**src/rtl/si_header_parser_gen.sv**
```systemverilog
// SI/TT header parser: buffers and validates the 28-byte header, replays it, then passes the payload through.
// Define SI_HEADER_PARSER_STATS_EN to build the cnt_valid/cnt_dropped/cnt_lost statistics counters.
module si_header_parser_gen #(
    parameter int         DATA_WIDTH       = 128,
    parameter logic [7:0] EXPECTED_VERSION = 8'h00,
    parameter logic [7:0] EXPECTED_TYPE    = 8'h00,
    parameter int         CNT_WIDTH        = 32
) (
    input  logic                    clk,
    input  logic                    rst_n,
    input  logic [DATA_WIDTH-1:0]   s_axis_tdata,
    input  logic [DATA_WIDTH/8-1:0] s_axis_tkeep,
    input  logic                    s_axis_tvalid,
    output logic                    s_axis_tready,
    input  logic                    s_axis_tlast,
    output logic [DATA_WIDTH-1:0]   m_axis_tdata,
    output logic [DATA_WIDTH/8-1:0] m_axis_tkeep,
    output logic                    m_axis_tvalid,
    input  logic                    m_axis_tready,
    output logic                    m_axis_tlast,
    output logic                    lost_packet,
    output logic [31:0]             lost_count,
    output logic                    invalid_packet,
    output logic [CNT_WIDTH-1:0]    cnt_valid,
    output logic [CNT_WIDTH-1:0]    cnt_dropped,
    output logic [CNT_WIDTH-1:0]    cnt_lost
);

    localparam int         KW        = DATA_WIDTH / 8;
    localparam int         HDR_BEATS = (28 + KW - 1) / KW;
    localparam int         HDR_BITS  = HDR_BEATS * DATA_WIDTH;
    localparam logic [1:0] LAST_BEAT = 2'(HDR_BEATS - 1);

    generate
        if (DATA_WIDTH != 64 && DATA_WIDTH != 128 && DATA_WIDTH != 256) begin : g_bad_width
            $error("si_header_parser_gen: DATA_WIDTH must be 64, 128 or 256");
        end
        if (CNT_WIDTH < 8 || CNT_WIDTH > 64) begin : g_bad_cnt_width
            $error("si_header_parser_gen: CNT_WIDTH must be within 8..64");
        end
    endgenerate

    typedef enum logic [2:0] {
        S_IDLE,
        S_HDR,
        S_CHECK,
        S_REPLAY,
        S_PASS,
        S_DROP,
        S_DROP_DONE
    } state_t;

    state_t                state_q, state_d;
    logic [1:0]            beat_q, beat_d;
    logic [HDR_BITS-1:0]   hdr_q, hdr_d;
    logic                  keep_ok_q, keep_ok_d;
    logic [31:0]           next_seq_q, next_seq_d;
    logic                  lost_packet_q, lost_packet_d;
    logic [31:0]           lost_count_q, lost_count_d;

    logic                  s_ready;
    logic                  hdr_ok;
    logic [31:0]           seq;
    logic [31:0]           gap_count;
    logic                  seq_gap;
    logic [DATA_WIDTH-1:0] replay_data;

    assign seq       = hdr_q[24*8 +: 32];
    assign gap_count = seq - next_seq_q;
    assign seq_gap   = (seq != next_seq_q) && (next_seq_q != 32'd0);
    assign hdr_ok    = keep_ok_q
                    && hdr_q[12*8 +: 8] == 8'h80 && hdr_q[13*8 +: 8] == 8'h9B
                    && hdr_q[14*8 +: 8] == 8'h53 && hdr_q[15*8 +: 8] == 8'h49
                    && hdr_q[16*8 +: 8] == 8'h54 && hdr_q[17*8 +: 8] == 8'h54
                    && hdr_q[18*8 +: 8] == EXPECTED_VERSION
                    && hdr_q[19*8 +: 8] == EXPECTED_TYPE;

    // Input ready is forced low for as long as reset is held.
    assign s_axis_tready  = s_ready & rst_n;
    assign lost_packet    = lost_packet_q;
    assign lost_count     = lost_count_q;

    always_comb begin
        replay_data = '0;
        for (int i = 0; i < HDR_BEATS; i++) begin
            if (beat_q == 2'(i)) begin
                replay_data = hdr_q[i*DATA_WIDTH +: DATA_WIDTH];
            end
        end
    end

    always_comb begin
        state_d        = state_q;
        beat_d         = beat_q;
        hdr_d          = hdr_q;
        keep_ok_d      = keep_ok_q;
        next_seq_d     = next_seq_q;
        lost_packet_d  = 1'b0;
        lost_count_d   = lost_count_q;
        s_ready        = 1'b0;
        m_axis_tvalid  = 1'b0;
        m_axis_tdata   = '0;
        m_axis_tkeep   = '0;
        m_axis_tlast   = 1'b0;
        invalid_packet = 1'b0;

        case (state_q)
            S_IDLE: begin
                s_ready = 1'b1;
                beat_d  = 2'd0;
                if (s_axis_tvalid) begin
                    hdr_d[0 +: DATA_WIDTH] = s_axis_tdata;
                    keep_ok_d              = &s_axis_tkeep;
                    if (s_axis_tlast) begin
                        state_d = S_DROP_DONE;
                    end else if (HDR_BEATS > 1) begin
                        state_d = S_HDR;
                        beat_d  = 2'd1;
                    end else begin
                        state_d = S_CHECK;
                    end
                end
            end
            S_HDR: begin
                s_ready = 1'b1;
                if (s_axis_tvalid) begin
                    for (int i = 1; i < HDR_BEATS; i++) begin
                        if (beat_q == 2'(i)) begin
                            hdr_d[i*DATA_WIDTH +: DATA_WIDTH] = s_axis_tdata;
                        end
                    end
                    keep_ok_d = keep_ok_q & (&s_axis_tkeep);
                    // Any tlast inside the header makes the packet a runt.
                    if (s_axis_tlast) begin
                        state_d = S_DROP_DONE;
                        beat_d  = 2'd0;
                    end else if (beat_q == LAST_BEAT) begin
                        state_d = S_CHECK;
                        beat_d  = 2'd0;
                    end else begin
                        beat_d = beat_q + 2'd1;
                    end
                end
            end
            S_CHECK: begin
                if (hdr_ok) begin
                    if (seq_gap) begin
                        lost_packet_d = 1'b1;
                        lost_count_d  = gap_count;
                    end
                    next_seq_d = seq + 32'd1;
                    state_d    = S_REPLAY;
                end else begin
                    state_d = S_DROP;
                end
            end
            S_REPLAY: begin
                m_axis_tvalid = 1'b1;
                m_axis_tdata  = replay_data;
                m_axis_tkeep  = '1;
                if (m_axis_tready) begin
                    if (beat_q == LAST_BEAT) begin
                        state_d = S_PASS;
                        beat_d  = 2'd0;
                    end else begin
                        beat_d = beat_q + 2'd1;
                    end
                end
            end
            S_PASS: begin
                s_ready       = m_axis_tready;
                m_axis_tvalid = s_axis_tvalid;
                m_axis_tdata  = s_axis_tdata;
                m_axis_tkeep  = s_axis_tkeep;
                m_axis_tlast  = s_axis_tlast;
                if (s_axis_tvalid && m_axis_tready && s_axis_tlast) begin
                    state_d = S_IDLE;
                end
            end
            S_DROP: begin
                s_ready        = 1'b1;
                invalid_packet = 1'b1;
                if (s_axis_tvalid && s_axis_tlast) begin
                    state_d = S_IDLE;
                end
            end
            S_DROP_DONE: begin
                invalid_packet = 1'b1;
                state_d        = S_IDLE;
            end
            default: begin
                state_d = S_IDLE;
            end
        endcase
    end

    always_ff @(posedge clk or negedge rst_n) begin
        if (!rst_n) begin
            state_q       <= S_IDLE;
            beat_q        <= 2'd0;
            hdr_q         <= '0;
            keep_ok_q     <= 1'b0;
            next_seq_q    <= 32'd0;
            lost_packet_q <= 1'b0;
            lost_count_q  <= 32'd0;
        end else begin
            state_q       <= state_d;
            beat_q        <= beat_d;
            hdr_q         <= hdr_d;
            keep_ok_q     <= keep_ok_d;
            next_seq_q    <= next_seq_d;
            lost_packet_q <= lost_packet_d;
            lost_count_q  <= lost_count_d;
        end
    end

`ifdef SI_HEADER_PARSER_STATS_EN
    localparam logic [CNT_WIDTH-1:0] CNT_MAX = '1;

    logic [CNT_WIDTH-1:0] cnt_valid_q, cnt_valid_d;
    logic [CNT_WIDTH-1:0] cnt_dropped_q, cnt_dropped_d;
    logic [CNT_WIDTH-1:0] cnt_lost_q, cnt_lost_d;
    logic [64:0]          lost_sum;
    logic                 drop_evt;

    assign drop_evt = (state_q == S_CHECK && !hdr_ok) || state_q == S_DROP_DONE;

    // All counters saturate; the lost total is summed wide so the clamp sees any overflow.
    always_comb begin
        cnt_valid_d   = cnt_valid_q;
        cnt_dropped_d = cnt_dropped_q;
        cnt_lost_d    = cnt_lost_q;
        lost_sum      = 65'(cnt_lost_q) + 65'(gap_count);
        if (state_q == S_CHECK && hdr_ok && cnt_valid_q != CNT_MAX) begin
            cnt_valid_d = cnt_valid_q + CNT_WIDTH'(1);
        end
        if (drop_evt && cnt_dropped_q != CNT_MAX) begin
            cnt_dropped_d = cnt_dropped_q + CNT_WIDTH'(1);
        end
        if (lost_packet_d) begin
            cnt_lost_d = (lost_sum > 65'(CNT_MAX)) ? CNT_MAX : lost_sum[CNT_WIDTH-1:0];
        end
    end

    always_ff @(posedge clk or negedge rst_n) begin
        if (!rst_n) begin
            cnt_valid_q   <= '0;
            cnt_dropped_q <= '0;
            cnt_lost_q    <= '0;
        end else begin
            cnt_valid_q   <= cnt_valid_d;
            cnt_dropped_q <= cnt_dropped_d;
            cnt_lost_q    <= cnt_lost_d;
        end
    end

    assign cnt_valid   = cnt_valid_q;
    assign cnt_dropped = cnt_dropped_q;
    assign cnt_lost    = cnt_lost_q;
`else
    assign cnt_valid   = '0;
    assign cnt_dropped = '0;
    assign cnt_lost    = '0;
`endif

endmodule
```
**config.mk**
```make
export PLATFORM = asap7
export DESIGN_NAME = si_header_parser_gen
export DESIGN_NICKNAME = d
export VERILOG_FILES = /design/src/rtl/si_header_parser_gen.sv
export SDC_FILE = /design/constraint.sdc
export NUM_CORES = 1
export LEC_CHECK = 0
export BUFFER_PORTS_ARGS = -buffer_cell BUFx4_ASAP7_75t_R
export CAP_MARGIN = 10
export CORE_MARGIN = 0.5
export CORE_UTILIZATION = 24
export CORNER = TC
export DETAILED_ROUTE_END_ITERATION = 8
export PLACE_DENSITY_LB_ADDON = 0.12
export SYNTH_ARGS = -nofsm -noshare
export SYNTH_HDL_FRONTEND = slang
export SYNTH_SLANG_ARGS = --single-unit
```
**constraint.sdc**
```tcl
# times in ps, capacitances in fF
create_clock -name clk -period 730 [get_ports clk]
set_input_delay 36.5 -clock clk [delete_from_list [all_inputs] [get_ports clk]]
set_output_delay 36.5 -clock clk [all_outputs]
set_load 2 [all_outputs]
```
==> summary.md, run 1 <==
| Metric | Value |
|---|---|
| Status | finished, violations left |
| Failing checks | max-slew violations |
| Initial core utilization | 0.2408 |
| Worst path arrival time | 609 ps |
| Design Area, Final | 382.9 um^2 |
| Pin count of the biggest net entering global routing | 126 |
| Vias in the first global route | 23010 |
| Slew margin rel. | -0.002546 |
| DR vias | 24450 |
| Multi-input logic area | 144.2 um^2 |
| Layout Cells excl Fill | 3533 |
| Pwr/cell area | 8603 nW/um^2 |
| GR Overflow Total | 0 |
| Tightest Pin Transition | 320.8 ps |
| Clock buffer depth | 3 |
| Yosys synthesis warning count | 1 |
| Starting DRT DRC Count | 529 |
| FF+latch count, synth | 327 |
| Fin Clk Skew | 11.38 ps |
| Max VDD drop | 3.151 mV |
| Clock share of power | 0.138 |
| Clock buffer count from CTS | 23 |
| ANT nets after route | 0 |
| Worst r2r src | hdr_q[194] |
| Post-Synthesis Cells | 2158 |
| Syn Area/Cell | 0.1354 um^2 |
| Grt M2 use | 0.1974 |
| Total track usage | 0.08257 |
| Die area | 1288 um^2 |
| First-pass GRT wire length | 13370 um |
| Final worst path period need | 645.6 ps |
| Gpl congestion | 0.5655 |
| CTS root buf | BUFx8 |
| WP data required | 694 ps |
| Post-Route WL | 9065 um |
| Cts repair resizes | 0 |
| Clock Latency Late Sink | 98 ps |
| CP Capture Type | primary output |
| # IOs | 426 |
| Share of layout cells above drive strength 1 | 0.3539 |
| Die X | 35.89 um |
| Grt M4 use | 0.01830 |
| Routed M4 length | 594 um |
| Syn-to-layout area delta | 31.07% |
| Unrepaired setup endpoints after global routing | false |
| Dpl cells | 2998 |
| Register area share after synthesis | 0.4244 |
| Flop-to-flop setup slack | 174 ps |
| Placed Area | 337.8 um^2 |
| WL M2 | 3744 um |
| Htree depth | 1 |
| Power Total | 3.294 mW |
| Post-DP HPWL | 6029 um |
| Slew Viols, Final | 5 |
| Mapped cell area | 292.1 um^2 |
| R2R depth | 9 |
| Remaining DRCs | 0 |
| WL/cell | 2.566 um |
| Max-cap violations | 0 |
| Net Sw Power | 1.332 mW |
| Part of the power in registers | 0.325 |
| Post-synthesis cell type count | 39 |
| Worst setup SP type | register |
| Placeable Area | 1213 um^2 |
| Sw frac | 0.4043 |
| Gr busiest metal | M2 |
| Period utilization | 0.8844 |
| Fill cells | 5859 |
| Antenna cells | 0 |
| Layout Nets | 3344 |
| Vias/cell | 6.919 |
| Clk sink count | 327 |
| Post-CTS Setup Repair Bufs | 0 |
| Crit-path max FO | 42 |
| M3 Use GR | 0.1710 |
| Ys async rst share | 1.000 |
| # rows | 129 |
| R2R Path End | next_seq_q[30] |
| Highest clock rate | 1549 MHz |
| TritonCTS clock tree | built |
| Setup TNS Final | 0 ps |
| Final setup fails | 0 |
| M3 Routed Length | 4441 um |
| P_int | 1.962 mW |
| Fin. Hold Viols | 0 |
| Die H | 35.89 um |
| Lkg Pwr | 282.5 nW |
| Most used DFF post-synth | DFFASRHQNx1 |
| Hold Path Class | in -> async |
| Initial DRT Pass Iterations | 4 |
| Count of input and output buffers | 329 |
| WS Path Type | reg -> out |
| Logic pwr share | 0.537 |
| Register area | 124.0 um^2 |
| Clock slew at reported path FFs | 16 ps |
==> cell usage in the layout (no fill, tap or decap), types with 7 or more instances in the layout <==
master / n
AND2x2: 50
AND3x1: 33
AND4x1: 44
AND5x1: 20
AO21x1: 363
AO22x1: 9
AO32x1: 131
AOI21x1: 9
BUFx16f: 20
BUFx2: 497
BUFx3: 15
BUFx4: 328
BUFx6f: 7
BUFx8: 8
DFFASRHQNx1: 327
INVx1: 109
MAJx2: 15
NAND2x1: 266
NOR2x1: 278
OA211x2: 18
OA21x2: 64
OAI21x1: 17
OR2x2: 15
OR3x1: 11
TIEHIx1: 327
TIELOx1: 96
XNOR2x2: 62
XOR2x2: 17
==> cell families (layout without fill, tap and decap cells) <==
family	Yosys count	after routing	synth area share
AND/OR/NAND/NOR	731	731	0.2247
AO/OA/AOI/OAI	633	633	0.2177
adder cells (fa/ha/maj)	16	16	0.007437
flip-flops	327	327	0.4244
other	2	423	0.0002995
buffers and inverters	369	1000	0.08151
XOR/XNOR	80	80	0.04398
==> through the flow <==
step	utilization	hold slack (ps)	setup slack, ps
global placement	0.2785	39.68	176.2
CTS	0.3154	0.1544	87.45
detailed placement	0.2785	38.86	176.2
finish	0.3156	4.781	84.41
floorplan	-	15.34	221.0
global route	0.3156	0.5872	59.09
==> timing repair <==
item | CTS | global route
setup endpoints to repair | 0 | 0
hold endpoints to repair | 333 | 3
hold buffers | 491 | 3
==> power groups by stage <==
stage | clock network (mW) | registers (mW) | logic (mW)
4_1_cts | 0.467 | 1.07 | 1.77
2_1_floorplan | 0 | 0.983 | 1.35
5_1_grt | 0.483 | 1.09 | 1.86
3_3_place_gp | 0 | 1.08 | 1.61
3_5_place_dp | 0 | 1.08 | 1.61
6_report | 0.454 | 1.07 | 1.77
==> synthesized netlist by cell type, drive strengths merged (33+ instances only) <==
cell       number  share of area
AND3           33         0.0099
OA21           64          0.022
BUF           259          0.065
INV           110          0.016
AND2           50          0.015
NOR2          278          0.083
NAND2         266          0.080
AO32          131          0.052
DFFASRHQN     327           0.42
AND4           44          0.015
XNOR2          63          0.035
AO21          363           0.11
==> state kept, by name, summed over array words and instances (netlist names) <==
register,flops
lost_count,32
next_seq_q,32
beat_q,2
lost_packet,1
keep_ok_q,1
hdr_q,256
state_q,3
==> cell type report <==
class / count / share of cell area
Tap cell: 323 / 0.02460
Multi-Input combinational cell: 1460 / 0.3767
Clock inverter: 9 / 0.002095
Inverter: 110 / 0.01268
Tie cell: 423 / 0.04833
Clock buffer: 32 / 0.02152
Timing Repair Buffer: 849 / 0.1903
Sequential cell: 327 / 0.3238
==> how the worst max path moves through the flow <==
stage	to	slack (ps)	depth (start not counted)	from
2_1_floorplan	next_seq_q[31]	221	9	hdr_q[193]
3_3_place_gp	next_seq_q[30]	176	9	hdr_q[193]
3_5_place_dp	next_seq_q[30]	176	9	hdr_q[193]
4_1_cts	m_axis_tdata[0]	87	7	state_q[1]
5_1_grt	m_axis_tdata[83]	59	7	state_q[1]
6_report	m_axis_tdata[83]	84	7	state_q[0]
==> layer usage <==
metal / vias up / part of all wire
M4: 323 / 0.066
M6: 0 / 0
M7: - / 0
M5: 0 / 0.031
M2: 13920 / 0.41
M3: 1248 / 0.49
M1: 8951 / -
==> worst max-delay path, stage by stage, from the launching register on <==
cell and delay, ps:
DFFASRHQNx1 98, INVx1 53, AND3x1 32, BUFx3 43, AND2x2 106, BUFx3 75
AO32x1 44, BUFx4 28
(Power assumes the default switching activity.)
==> run 2, diff against run 1 <==
CELL_PAD_IN_SITES_DETAIL_PLACEMENT = 1   (was unset)
CELL_PAD_IN_SITES_GLOBAL_PLACEMENT = 2   (was unset)
==> run 2 against run 1 <==
Effect of this change:
- the run now ends clean
- clock skew decreased by 1.5 ps
- register-to-register slack worse by 4 ps
- critical path depth unchanged
- count of clock-buffer cells in the layout grew 1
- global-route usage grew 0.35 points
- die area unchanged
- critical endpoint is now m_axis_tdata[6]
- largest power group unchanged
==> summary.md, run 2 (synthesized netlist as in run 1, its figures left out) <==
| Metric | Value |
|---|---|
| WS Path Type | reg -> out |
| Die area | 1288 um^2 |
| Post-DP HPWL | 6223 um |
| Htree depth | 1 |
| Max VDD drop | 3.293 mV |
| Period utilization | 0.8637 |
| Worst path arrival time | 594 ps |
| WP data required | 694 ps |
| Status | finished clean |
| Critical-path cell list | INVx1 -> AND3x1 -> BUFx3 -> AND2x2 -> BUFx10 -> AO32x1 -> BUFx4 |
| CTS root buf | BUFx8 |
| Clock buffer count from CTS | 23 |
| Most frequent cells in the layout | BUFx2 (471), AO21x1 (363), BUFx4 (328) |
| TritonCTS clock tree | built |
| Count of input and output buffers | 329 |
| Commonest non-fill, non-tap cell in the layout | BUFx2 |
| Initial DRT Pass Iterations | 4 |
| Post-Route WL | 9383 um |
| Fill cells | 6995 |
| Fin Clk Skew | 9.917 ps |
| Clock buffer depth | 3 |
| CP Capture Type | primary output |
| Max reg flops | 256 |
| Share of layout cells above drive strength 1 | 0.3486 |
| Dpl cells | 2998 |
| Unrepaired setup endpoints after global routing | false |
| P_int | 1.961 mW |
| Starting DRT DRC Count | 416 |
| Die H | 35.89 um |
| Clock share of power | 0.140 |
| Pwr/cell area | 8618 nW/um^2 |
| Final setup fails | 0 |
| Max-cap violations | 0 |
| Total track usage | 0.08608 |
| Post-CTS Setup Repair Bufs | 0 |
| Clock slew at reported path FFs | 16 ps |
| Worst setup SP type | register |
| Slew margin rel. | 0.1257 |
| Clock Latency Late Sink | 97 ps |
| First-pass GRT wire length | 13880 um |
| Crit-path max FO | 99 |
| Vias/cell | 6.964 |
| Antenna cells | 0 |
| GR Overflow Total | 0 |
| Die X | 35.89 um |
| WL/cell | 2.676 um |
| Crit-path slowest cell | DFFASRHQNx1 |
| Pin count of the biggest net entering global routing | 128 |
| Crit-path max cell delay | 100 ps |
| Gpl congestion | 0.5532 |
| Register with the most flip-flops | hdr_q |
| Fin. Hold Viols | 0 |
| Sw frac | 0.4044 |
| Logic pwr share | 0.534 |
| Part of the power in registers | 0.325 |
| Lkg Pwr | 282.3 nW |
| Layout Cells excl Fill | 3507 |
| Placeable Area | 1213 um^2 |
| Layout Nets | 3321 |
| Setup TNS Final | 0 ps |
| Clk sink count | 327 |
| # IOs | 426 |
| Fin Hold WS | 6.437 ps |
| Slew Viols, Final | 0 |
| Design Area, Final | 382.2 um^2 |
| Highest clock rate | 1586 MHz |
| Kind of cell adding the most delay to the critical path | buffers and inverters |
| Final worst path period need | 630.5 ps |
| Remaining DRCs | 0 |
| ANT nets after route | 0 |
| DR vias | 24420 |
| Syn-to-layout area delta | 30.84% |
| Initial core utilization | 0.2408 |
| Cts repair resizes | 0 |
| Vias in the first global route | 23600 |
| Tightest Pin Transition | 279.8 ps |
| # rows | 129 |
| Placed Area | 337.8 um^2 |
| Net Sw Power | 1.332 mW |
| CP bufs+invs | 4 |
| Hold Path Class | in -> async |
| Power Total | 3.293 mW |
| Post-CTS Hold Fix Bufs | 468 |
run 2: cell count changes in the layout (fill, tap and decap cells not counted), sizes merged:
| cell | delta |
|---|---|
| BUF | -22 |
| INV | -5 |
| CKINVDC | +1 |
run 2: metrics by stage:
step | utilization | setup WS [ps]
floorplan | - | 221.0
global placement | 0.2785 | 171.9
detailed placement | 0.2785 | 168.9
CTS | 0.3142 | 79.30
global route | 0.3150 | 70.78
finish | 0.3150 | 99.52
run 2: power by group through the flow:
| stage | clock, mW | sequential (mW) | combinational, mW |
|---|---|---|---|
| after floorplan | 0 | 0.983 | 1.35 |
| after global placement | 0 | 1.08 | 1.62 |
| after detailed placement | 0 | 1.08 | 1.62 |
| after CTS | 0.475 | 1.07 | 1.77 |
| after global routing | 0.491 | 1.09 | 1.86 |
| final | 0.462 | 1.07 | 1.76 |
run 2: cell type report:
cell class                 instances  area [um^2]  share of cell area
clock buffer                      33        8.631             0.02259
clock inverter                     5       0.6707            0.001755
inverter                         110        4.855             0.01270
tap                              323        9.419             0.02465
timing repair buffer             826        71.89              0.1881
tie                              423        18.50             0.04841
sequential                       327        124.0              0.3244
multi-input combinational       1460        144.2              0.3774
run 2: worst reg2reg max path, delay by kind of cell (launching register included):
kind / cells / stage delay (ps)
DFF: 1 / 100
AOI/OAI and AO/OA: 1 / 15
and+or+nand+nor: 6 / 392
xor gates and xnor gates: 1 / 27
run 2: metal layers:
metal,GRT usage,wire (um)
M3,0.1778,4592
M2,0.2086,4006
M7,0,0
M5,0.01483,269
M6,0,0
M4,0.01666,515
run 2: path summary, 6_finish.rpt:
kind	depth (start not counted)	endpoint	slack, ps	from
worst min-delay path	4	hdr_q[81]	6	rst_n
worst min register to register	1	lost_count[0]	59	lost_count[0]
worst max-delay path	7	m_axis_tdata[6]	100	state_q[1]
min in group clk	4	hdr_q[105]	8	s_axis_tdata[105]
worst max register to register	8	next_seq_q[31]	170	hdr_q[193]
max in group asynchronous	7	hdr_q[40]	472	rst_n
